<file path="src/rtl/multicycle_control_pkg.sv">
// Shared definitions for the multicycle MIPS controller: opcodes, state codes,
// ALU/PC select codes and the control-word payload.
package multicycle_control_pkg;

  localparam int unsigned OP_W  = 6;
  localparam int unsigned ST_W  = 4;
  localparam int unsigned SEL_W = 2;

  localparam logic [OP_W-1:0] OP_RTYPE = 6'b000000;
  localparam logic [OP_W-1:0] OP_LW    = 6'b100011;
  localparam logic [OP_W-1:0] OP_SW    = 6'b101011;
  localparam logic [OP_W-1:0] OP_BEQ   = 6'b000100;
  localparam logic [OP_W-1:0] OP_ADDI  = 6'b001000;
  localparam logic [OP_W-1:0] OP_J     = 6'b000010;

  localparam logic [SEL_W-1:0] ALUOP_ADD   = 2'b00;
  localparam logic [SEL_W-1:0] ALUOP_SUB   = 2'b01;
  localparam logic [SEL_W-1:0] ALUOP_FUNCT = 2'b10;

  localparam logic [SEL_W-1:0] SRCB_B      = 2'b00;
  localparam logic [SEL_W-1:0] SRCB_FOUR   = 2'b01;
  localparam logic [SEL_W-1:0] SRCB_IMM    = 2'b10;
  localparam logic [SEL_W-1:0] SRCB_IMM_SH = 2'b11;

  localparam logic [SEL_W-1:0] PCSRC_ALU    = 2'b00;
  localparam logic [SEL_W-1:0] PCSRC_ALUOUT = 2'b01;
  localparam logic [SEL_W-1:0] PCSRC_JUMP   = 2'b10;

  typedef enum logic [ST_W-1:0] {
    S_FETCH    = 4'd0,
    S_DECODE   = 4'd1,
    S_MEMADR   = 4'd2,
    S_MEMRD    = 4'd3,
    S_MEMWB    = 4'd4,
    S_MEMWR    = 4'd5,
    S_RTYPE_EX = 4'd6,
    S_RTYPE_WB = 4'd7,
    S_BEQ      = 4'd8,
    S_ADDI_EX  = 4'd9,
    S_ADDI_WB  = 4'd10,
    S_JUMP     = 4'd11,
    S_ERROR    = 4'd12
  } state_e;

  typedef struct packed {
    logic             pcwrite;
    logic             pcwritecond;
    logic             iord;
    logic             memread;
    logic             memwrite;
    logic             irwrite;
    logic             memtoreg;
    logic             regdst;
    logic             regwrite;
    logic             alusrca;
    logic [SEL_W-1:0] alusrcb;
    logic [SEL_W-1:0] aluop;
    logic [SEL_W-1:0] pcsrc;
  } ctrl_t;

  // States that perform a memory access and stall until it completes.
  function automatic logic waits_on_mem(state_e s);
    return (s == S_FETCH) || (s == S_MEMRD) || (s == S_MEMWR);
  endfunction

endpackage

</file>
<file path="src/rtl/multicycle_control.sv">
// Moore control FSM for a multicycle MIPS datapath (lw/sw/R-type/beq/addi/j)
// with an optional memory ready handshake and a sticky illegal-opcode flag.
module multicycle_control
  import multicycle_control_pkg::*;
#(
  parameter bit MEM_HANDSHAKE = 1'b1
) (
  input  logic             clk,
  input  logic             rst_n,
  input  logic [OP_W-1:0]  opcode,
  input  logic             zero,
  input  logic             mem_ready,
  output logic             pcwrite,
  output logic             pcwritecond,
  output logic             iord,
  output logic             memread,
  output logic             memwrite,
  output logic             irwrite,
  output logic             memtoreg,
  output logic             regdst,
  output logic             regwrite,
  output logic             alusrca,
  output logic [SEL_W-1:0] alusrcb,
  output logic [SEL_W-1:0] aluop,
  output logic [SEL_W-1:0] pcsrc,
  output logic             pc_en,
  output logic             illegal,
  output logic [ST_W-1:0]  state
);

  state_e r_state;
  state_e w_next;
  logic   r_illegal;
  logic   w_mem_ready;
  ctrl_t  w_ctrl;

  assign w_mem_ready = MEM_HANDSHAKE ? mem_ready : 1'b1;

  // State register and sticky illegal flag.
  always_ff @(posedge clk or negedge rst_n) begin
    if (!rst_n) begin
      r_state   <= S_FETCH;
      r_illegal <= 1'b0;
    end else begin
      r_state <= w_next;
      if (w_next == S_ERROR) r_illegal <= 1'b1;
    end
  end

  // Next-state logic; memory states hold until the access completes.
  always_comb begin
    w_next = r_state;
    if (!(waits_on_mem(r_state) && !w_mem_ready)) begin
      case (r_state)
        S_FETCH:  w_next = S_DECODE;
        S_DECODE: begin
          case (opcode)
            OP_LW, OP_SW: w_next = S_MEMADR;
            OP_RTYPE:     w_next = S_RTYPE_EX;
            OP_BEQ:       w_next = S_BEQ;
            OP_ADDI:      w_next = S_ADDI_EX;
            OP_J:         w_next = S_JUMP;
            default:      w_next = S_ERROR;
          endcase
        end
        S_MEMADR:   w_next = (opcode == OP_SW) ? S_MEMWR : S_MEMRD;
        S_MEMRD:    w_next = S_MEMWB;
        S_RTYPE_EX: w_next = S_RTYPE_WB;
        S_ADDI_EX:  w_next = S_ADDI_WB;
        S_MEMWB, S_MEMWR, S_RTYPE_WB, S_BEQ, S_ADDI_WB, S_JUMP:
                    w_next = S_FETCH;
        S_ERROR:    w_next = S_ERROR;
        default:    w_next = S_ERROR;
      endcase
    end
  end

  // Output decode from the state register; write enables are held low in reset.
  always_comb begin
    w_ctrl = '0;
    case (r_state)
      S_FETCH: begin
        w_ctrl.memread = 1'b1;
        w_ctrl.irwrite = w_mem_ready;
        w_ctrl.pcwrite = w_mem_ready;
        w_ctrl.alusrcb = SRCB_FOUR;
        w_ctrl.aluop   = ALUOP_ADD;
        w_ctrl.pcsrc   = PCSRC_ALU;
      end
      S_DECODE: begin
        w_ctrl.alusrcb = SRCB_IMM_SH;
        w_ctrl.aluop   = ALUOP_ADD;
      end
      S_MEMADR, S_ADDI_EX: begin
        w_ctrl.alusrca = 1'b1;
        w_ctrl.alusrcb = SRCB_IMM;
        w_ctrl.aluop   = ALUOP_ADD;
      end
      S_MEMRD: begin
        w_ctrl.iord    = 1'b1;
        w_ctrl.memread = 1'b1;
      end
      S_MEMWB: begin
        w_ctrl.regwrite = 1'b1;
        w_ctrl.memtoreg = 1'b1;
      end
      S_MEMWR: begin
        w_ctrl.iord     = 1'b1;
        w_ctrl.memwrite = 1'b1;
      end
      S_RTYPE_EX: begin
        w_ctrl.alusrca = 1'b1;
        w_ctrl.alusrcb = SRCB_B;
        w_ctrl.aluop   = ALUOP_FUNCT;
      end
      S_RTYPE_WB: begin
        w_ctrl.regwrite = 1'b1;
        w_ctrl.regdst   = 1'b1;
      end
      S_BEQ: begin
        w_ctrl.alusrca     = 1'b1;
        w_ctrl.alusrcb     = SRCB_B;
        w_ctrl.aluop       = ALUOP_SUB;
        w_ctrl.pcsrc       = PCSRC_ALUOUT;
        w_ctrl.pcwritecond = 1'b1;
      end
      S_ADDI_WB: w_ctrl.regwrite = 1'b1;
      S_JUMP: begin
        w_ctrl.pcsrc   = PCSRC_JUMP;
        w_ctrl.pcwrite = 1'b1;
      end
      default: ;
    endcase
    if (!rst_n) begin
      w_ctrl.pcwrite     = 1'b0;
      w_ctrl.pcwritecond = 1'b0;
      w_ctrl.irwrite     = 1'b0;
      w_ctrl.memwrite    = 1'b0;
      w_ctrl.regwrite    = 1'b0;
      w_ctrl.memread     = 1'b0;
    end
  end

  assign pcwrite     = w_ctrl.pcwrite;
  assign pcwritecond = w_ctrl.pcwritecond;
  assign iord        = w_ctrl.iord;
  assign memread     = w_ctrl.memread;
  assign memwrite    = w_ctrl.memwrite;
  assign irwrite     = w_ctrl.irwrite;
  assign memtoreg    = w_ctrl.memtoreg;
  assign regdst      = w_ctrl.regdst;
  assign regwrite    = w_ctrl.regwrite;
  assign alusrca     = w_ctrl.alusrca;
  assign alusrcb     = w_ctrl.alusrcb;
  assign aluop       = w_ctrl.aluop;
  assign pcsrc       = w_ctrl.pcsrc;
  assign pc_en       = w_ctrl.pcwrite | (w_ctrl.pcwritecond & zero);
  assign illegal     = r_illegal;
  assign state       = ST_W'(r_state);

endmodule

</file>
<file path="config.mk">
export PLATFORM = ihp-sg13g2
export DESIGN_NAME = multicycle_control
export DESIGN_NICKNAME = d
export VERILOG_FILES = /design/src/rtl/multicycle_control_pkg.sv /design/src/rtl/multicycle_control.sv
export SDC_FILE = /design/constraint.sdc
export NUM_CORES = 1
export LEC_CHECK = 0
export BUFFER_PORTS_ARGS = -buffer_cell sg13g2_buf_2
export CAP_MARGIN = 30
export CORE_AREA = 20 20 83 86
export CTS_CLUSTER_DIAMETER = 40
export DETAILED_ROUTE_END_ITERATION = 10
export DIE_AREA = 0 0 103 106
export GPL_TIMING_DRIVEN = 0
export PLACE_DENSITY = 0.57
export SLEW_MARGIN = 20
export SYNTH_ARGS = -nofsm -noshare
export SYNTH_HDL_FRONTEND = slang
export SYNTH_SLANG_ARGS = --single-unit
</file>
<file path="constraint.sdc">
create_clock -name clk -period 2 [get_ports clk]
set_input_delay 0.4 -clock clk [delete_from_list [all_inputs] [get_ports clk]]
set_output_delay 0.4 -clock clk [all_outputs]
set_load 0.005 [all_outputs]
</file>
==> out/results.ini, run 1 <==
[synthesis]
yosysTopAreaCell=dfrbpq_1
avgSynthCellArea_um2=11.7
synthTopCellsByArea=dfrbpq_1, nor2_1, a21oi_1
yosysUniqueCellTypes=24
synthCells=91
yosys_warnings=1
synth_seq_cells=5
mappedNetlistArea_um2=1070
ys_seq_area_frac=0.230
synth_top_cell_area_share=0.230
syn_nets=101

[die]
num_rows=16
taps=0
fp.dieH_um=106
core_area_um2=3770
io_pins=32
die-area_um2=10900
start_util=0.283
die_width_um=103

[status]
status=completed

[clocking]
clk_pin_slew_ns=0.03
ctsHoldBuffers=0
cts_tree=done
clockBufferDepth=2
cts_sinks=5
postCtsSetupRepairBufs=0
numCtsBuffers=3
htreeDepth=1
ctsRootBufferMaster=buf_2
cts_resized=0
insertion_delay_ns=0.14

[timing]
setup_violations=0
fin_crit_sh=0.861
tightest_slew_ns=0.246
period_needed_ns=1.72
fin_skew_ns=0.00119
rsz0062_at_grt=no
max_clock_freq_ghz=0.581
drv_fanout=0
finalSetupTns_ns=0
finalHoldViolCount=0
slew_violations=0
slew_headroom=0.902
whs_ns=0.323

[cells_and_area]
post-route-cell-area_um2=1420
regArea_um2=245
nFillCells=254
synthToLayoutAreaGrowth_pct=33.5
drive_gt1_frac=0.288
multi_input_area_um2=733
antenna_cells=0
layout.nets=143

[pwr]
total_leakage_power_nw=153
power_w=0.000770
ir_drop_mv=3.69
power_density_nw_per_um2=540

[global_route]
grt_use_total=0.0384
antenna_found_initial=0
grt_pass1_vias=763
grt_max_degree=9
overflow=0
grt_pass1_wl_um=4670

[drt]
wl_per_cell_um=22.6
num_vias=751
first_pass_iters=4
drc_errors=0
final_antenna_net_count=0
drt_iter0_markers=29
drt-total-wl_um=2980
viasPerCell=5.69

[flow_run]
cap_violations=0

[worst_setup_path]
path_cells=buf_2 > buf_1 > inv_1 > buf_1 > nand2_1 > nor4_1 > buf_2
path_buf_inv=5
endpoint_kind=output pin
crit_arrival_ns=1.32
crit_slowest_cell=dfrbpq_1
setup.worst_path.start_class=flip-flop
crit_type=reg -> out
critPathTopFamily=buffers and inverters
slowest_delay_ns=0.21
crit_fanout=8
required_ns=1.60

[place]
dp_hpwl_um=2510
gp_congestion=0.512
port-buffer-count=31
dpl_cell_area_um2=1390

[worst_hold_path]
hold_path_class=reg -> reg

[report_power, final]
| group | internal [W] | switching (W) |
|---|---|---|
| Clock | 0.0000309 | 0.0000247 |
| Sequential | 0.000197 | 0.0000206 |
| Combinational | 0.000237 | 0.000260 |
| Total | 0.000464 | 0.000305 |
[final timing paths]
check                      startpoint        to  slack (ns)  cells past startpoint
min                           illegal   illegal        0.32                      2
max                          state[2]   memread        0.28                      7
max in group asynchronous       rst_n  state[3]        1.35                      2
min reg2reg                   illegal   illegal        0.32                      2
min in group asynchronous       rst_n  state[0]        0.63                      2
max reg2reg                  state[2]  state[0]        0.80                      7
[area by class of cell]
class,instances,share of cell area
Multi-Input combinational cell,76,0.515
Timing Repair Buffer,37,0.228
Sequential cell,5,0.172
Buffer,7,0.0510
Clock buffer,3,0.0191
Inverter,3,0.0115
Clock inverter,1,0.00382
[worst reg2reg max path: stages (launching register included)]
cell	delay, ns
dfrbpq_1	0.21
buf_2	0.10
buf_1	0.15
inv_1	0.08
buf_1	0.18
nand4_1	0.14
a21o_1	0.15
a21oi_1	0.07
[placed cells by master (no fill, tap or decap), types with 3 or more instances in the layout]
cell type | Yosys | layout
nor2b_1 | 5 | 5
a21oi_1 | 8 | 8
nor2_1 | 13 | 13
buf_2 | 3 | 37
o21ai_1 | 7 | 7
and2_1 | 5 | 5
a221oi_1 | 3 | 3
nor3_1 | 5 | 5
a21o_1 | 4 | 4
nand2b_1 | 6 | 6
inv_1 | 3 | 4
dfrbpq_1 | 5 | 5
nand2_1 | 3 | 3
buf_1 | 3 | 9
nand3_1 | 4 | 4
and3_1 | 3 | 3
[Yosys cell counts]
library cell	instances
or2_1	1
nand3b_1	2
nor4_1	2
dfrbpq_1	5
and3_1	3
nor3_1	5
a21o_1	4
buf_8	1
nand4_1	1
nor2_1	13
and2_1	5
nand2_1	3
nor2b_1	5
and4_1	1
a21oi_1	8
a221oi_1	3
nand2b_1	6
nand3_1	4
inv_1	3
o21ai_1	7
buf_2	3
xor2_1	2
buf_1	3
a22oi_1	1
[flip-flops by register name, indices dropped and copies added, names as in the netlist]
name,cells
illegal,1
state,4
[kinds of logic after synthesis]
kind of cell,synth area share
and+or+nand+nor,0.434
xor gates and xnor gates,0.0272
AOI/OAI and AO/OA,0.226
DFF,0.230
buffers and inverters,0.0833
[per-stage QoR]
stage,utilization,setup WS [ns],std cells
finish,0.377,0.279,132
global route,0.377,0.136,132
CTS,0.377,0.282,132
detailed placement,0.369,0.449,128
global placement,0.357,0.680,122
floorplan,-,0.841,91
[routing by layer]
metal | global-route usage | vias up | routed length [µm]
Metal3 | 0.0609 | 11 | 1240
Metal2 | 0.0984 | 336 | 1700
Metal4 | 0 | 0 | 40
Metal1 | - | 404 | -
Metal5 | 0 | - | 0
No activity file was read; power rests on OpenSTA's default activity.
==> run 2: changes to the inputs <==
--- a/config.mk
+++ b/config.mk
@@ -13,6 +13,7 @@
 export DIE_AREA = 0 0 103 106
 export GPL_TIMING_DRIVEN = 0
 export PLACE_DENSITY = 0.57
+export SETUP_SLACK_MARGIN = 0.5
 export SLEW_MARGIN = 20
 export SYNTH_ARGS = -nofsm -noshare
 export SYNTH_HDL_FRONTEND = slang
==> out/results.ini, run 2 (synthesized netlist as in run 1, its figures left out) <==
[pwr]
power_density_nw_per_um2=546
share_comb_of_total_power=0.664
switchingPower_w=0.000318
p_sw_frac=0.390
p_int_w=0.000497
power_frac_seq=0.268
total_leakage_power_nw=149
ir_drop_mv=2.34
pwr-share-clk=0.068

[drt]
wl_per_cell_um=22.7
first_pass_iters=4
drt-total-wl_um=3000
viasPerCell=5.53
drt_iter0_markers=22
drc_errors=0
final_antenna_net_count=0
num_vias=730

[timing]
fin_crit_sh=0.717
period_needed_ns=1.43
finalSetupTns_ns=0
finalHoldViolCount=0
max_clock_freq_ghz=0.697
slew_violations=0
slew_headroom=0.904
fin_skew_ns=0.00118
rsz0062_at_grt=yes
drv_fanout=0
setup_violations=0
tightest_slew_ns=0.240

[global_route]
grt_max_degree=9
grt_pass1_vias=763
grt_use_total=0.0386
antenna_found_initial=0
overflow=0
grt_pass1_wl_um=4700

[cells_and_area]
nFillCells=254
final_cells=132
final_cell_mix=buf_2, nor2_1, o21ai_1, a21oi_1, nand2b_1
antenna_cells=0
post-route-cell-area_um2=1500
synthToLayoutAreaGrowth_pct=40.1
layout.nets=143
layout_commonest_cell=buf_2
largest_reg_flops=4
drive_gt1_frac=0.386

[die]
io_pins=32
start_util=0.283
num_rows=16
fp.dieH_um=106
die_width_um=103
die-area_um2=10900
taps=0
core_area_um2=3770

[flow_run]
cap_violations=0

[worst_hold_path]
hold_path_class=reg -> reg
whs_path_depth=2

[worst_setup_path]
endpoint_kind=output pin
crit_fanout=8
crit_arrival_ns=1.03
ff2ff_path_depth=5
crit_type=reg -> out
setup.worst_path.start_class=flip-flop
required_ns=1.60

[clocking]
cts_tree=done
cts_sinks=5
clk_pin_slew_ns=0.04
numCtsBuffers=3
clockBufferDepth=2
htreeDepth=1
postCtsSetupRepairBufs=0
ctsRootBufferMaster=buf_2
ctsHoldBuffers=0
insertion_delay_ns=0.14

[place]
dp_hpwl_um=2510
gp_congestion=0.512
dp.cells=128
dpl_cell_area_um2=1390
port-buffer-count=31

[status]
status=completed

[run 2: power groups by stage]
stage                     sequential [W]  combinational [W]  clock (W)
after CTS                       0.000219           0.000533  0.0000561
after floorplan                 0.000217           0.000297          0
after detailed placement        0.000219           0.000501          0
after global placement          0.000218           0.000484          0
after global routing            0.000223           0.000602  0.0000601
final                           0.000218           0.000541  0.0000558
[run 2: stage by stage]
| step | worst slack [ns] | total power (W) | util | hold WS [ns] |
|---|---|---|---|---|
| finish | 0.565 | 0.000816 | 0.396 | 0.323 |
| global route | 0.454 | 0.000885 | 0.396 | 0.354 |
| CTS | 0.506 | 0.000808 | 0.391 | 0.328 |
| detailed placement | 0.449 | 0.000720 | 0.369 | 0.319 |
| global placement | 0.680 | 0.000702 | 0.357 | 0.308 |
| floorplan | 0.841 | 0.000514 | - | 0.294 |
[run 2: area by class of cell]
type | instances | area, µm² | area share
inverter | 3 | 18.1 | 0.0121
buffer | 7 | 74.4 | 0.0498
clock buffer | 3 | 27.2 | 0.0182
clock inverter | 1 | 5.44 | 0.00364
timing repair buffer | 37 | 359 | 0.240
sequential | 5 | 247 | 0.165
multi-input combinational | 76 | 764 | 0.511
[run 2: worst max-delay path: stages (launching register included)]
cell	delay [ns]
dfrbpq_1	0.20
buf_8	0.09
buf_1	0.09
buf_2	0.13
nand3b_1	0.10
o21ai_1	0.05
a21oi_1	0.08
nor2b_1	0.06
buf_2	0.08
[run 2: path summary, 6_finish.rpt]
| path | start | to | slack, ns |
|---|---|---|---|
| hold / removal | illegal | illegal | 0.32 |
| setup / recovery | state[1] | regwrite | 0.57 |
| min in group asynchronous | rst_n | state[0] | 0.64 |
| setup reg to reg | state[1] | illegal | 0.96 |
| max in group asynchronous | rst_n | state[3] | 1.34 |
| hold reg to reg | illegal | illegal | 0.32 |
[run 2: metal layers]
layer,vias to the layer above,routed length [µm],track usage
Metal2,327,1720,0.0984
Metal5,-,0,0
Metal4,0,7,0
Metal3,2,1270,0.0616
Metal1,401,-,-
[run 2: timing repair]
action / 4_1_cts / 5_1_grt
pin swaps: 0 / 0
resized for setup: 11 / 6
setup endpoints to repair: 10 / 7
==> run 3: changes to the inputs <==
--- a/config.mk
+++ b/config.mk
@@ -12,7 +12,7 @@
 export DETAILED_ROUTE_END_ITERATION = 10
 export DIE_AREA = 0 0 103 106
 export GPL_TIMING_DRIVEN = 0
-export PLACE_DENSITY = 0.57
+export PLACE_DENSITY = 0.59
 export SETUP_SLACK_MARGIN = 0.5
 export SLEW_MARGIN = 20
 export SYNTH_ARGS = -nofsm -noshare
==> constraint.sdc (replaced) <==
create_clock -name clk -period 1.15 [get_ports clk]
set_input_delay 0.23 -clock clk [delete_from_list [all_inputs] [get_ports clk]]
set_output_delay 0.23 -clock clk [all_outputs]
set_load 0.005 [all_outputs]
==> out/results.ini, run 3 (synthesized netlist as in run 1, its figures left out) <==
[drt]
drt-total-wl_um=4140
drc_errors=0
wl_metal2_um=2640
viasPerCell=5.55
route.metal4.wl_um=114
wl_metal3_um=1390
first_pass_iters=4
wl_per_cell_um=24.4
num_vias=943
final_antenna_net_count=0
drt_iter0_markers=57

[worst_hold_path]
hold_path_class=in -> reg
hold_end=state[1]
min_from=opcode[4]
whs_path_depth=4

[global_route]
overflow=0
grt_pass1_vias=897
grt_use_total=0.0500
grt_pass1_wl_um=6080
grt_max_degree=9
antenna_found_initial=0

[status]
violations=negative setup slack
status=finished with violations

[place]
gp_congestion=0.468
dp.cells=128
dp_hpwl_um=2700
port-buffer-count=31
place_worst_setup_slack_ns=-0.153

[die]
core_area_um2=3770
die-area_um2=10900
die_width_um=103
start_util=0.283
fp.dieH_um=106
num_rows=16
taps=0
io_pins=32

[pwr]
ir_drop_mv=6.52
power_density_nw_per_um2=1050
total_leakage_power_nw=122

[worst_setup_path]
crit_arrival_ns=0.93
ff2ff_path_depth=7
required_ns=0.92
setup.worst_path.start_class=flip-flop
endpoint_kind=output pin
reg2reg_slack_ns=-0.01
cp_common_cell=buf_16
crit_type=reg -> out
path_cells=buf_8 > buf_16 > inv_8 > buf_16 > and4_1 > a21o_1 > buf_2
crit_slowest_cell=dfrbpq_2
slowest_delay_ns=0.20
rr_startpoint=state[1]
reg2reg_to=state[2]
crit_fanout=3

[timing]
max_clock_freq_ghz=0.859
drv_fanout=0
whs_ns=0.392
worst_slack_ns=-0.0148
tightest_slew_ns=0.244
fin_skew_ns=0.00217
period_needed_ns=1.16
slew_violations=0
finalHoldViolCount=0
fin_crit_sh=1.01
setup_violations=3
rsz0062_at_grt=yes
slew_headroom=0.903

[cells_and_area]
layout_commonest_cell=buf_2
antenna_cells=0
largest_reg_flops=4
drive_gt1_frac=0.512
synthToLayoutAreaGrowth_pct=113
final_cell_mix=buf_2, buf_1, buf_8
final_cells=170
layout.nets=181

[clocking]
clk_pin_slew_ns=0.04
clockBufferDepth=2
htreeDepth=1
cts_sinks=5
insertion_delay_ns=0.14
numCtsBuffers=3
ctsRootBufferMaster=buf_2
cts_tree=done

[flow_run]
cap_violations=0

[run 3: cell count changes in the layout (fill, tap and decap cells not counted), moves of 4 or more]
| cell | before | now |
|---|---|---|
| buf_16 | 0 | 7 |
| nor2_2 | 0 | 7 |
| dfrbpq_2 | 1 | 5 |
| dfrbpq_1 | 4 | 0 |
| buf_1 | 3 | 27 |
| nor2_1 | 13 | 6 |
| buf_8 | 2 | 11 |
[run 3: worst max path at each step]
stage	end	startpoint	slack, ns
finish	pc_en	state[2]	-0.01
CTS	pc_en	state[2]	0.01
floorplan	illegal	state[1]	0.24
global placement	alusrcb[1]	state[1]	0.13
global route	pc_en	state[1]	-0.08
detailed placement	pc_en	state[2]	-0.15
[run 3: through the flow]
step	utilization	power [W]	TNS, ns	cell area [µm²]
after CTS	0.548	0.00210	0	2070
after floorplan	-	0.00112	0	1250
final	0.602	0.00238	-0.0263	2270
after detailed placement	0.418	0.00149	-0.491	1580
after global routing	0.602	0.00251	-0.416	2270
after global placement	0.407	0.00145	0	1530
[run 3: cell type report]
class,instances,area [µm²]
Sequential cell,5,254
Buffer,7,171
Fill cell,191,1500
Multi-Input combinational cell,76,846
Clock inverter,1,5.44
Timing Repair Buffer,75,938
Clock buffer,3,27.2
Inverter,3,30.8
[run 3: layer usage]
| metal | GRT usage | vias to the layer above | part of all wire |
|---|---|---|---|
| Metal5 | 0 | - | 0 |
| Metal4 | 0 | 0 | 0.028 |
| Metal3 | 0.0599 | 26 | 0.34 |
| Metal2 | 0.155 | 435 | 0.64 |
| Metal1 | - | 482 | - |
[run 3: timing repair]
action                                  in CTS  in global routing
hold buffers                                 0                  0
resized for setup                           32                 19
pin swaps                                   13                 15
setup buffers                               28                 10
endpoints found under the setup margin      26                 27
[run 3: where the power goes]
group          switching, W  internal (W)
Clock             0.0000464     0.0000538
Combinational      0.000739       0.00115
Sequential        0.0000347      0.000355
Total              0.000820       0.00156
[run 3: critical path, delay by kind of cell (launching register included)]
kind	cells	cell delay, ns
compound gates	1	0.12
buf+inv	5	0.30
flops	1	0.20
simple gates	1	0.17
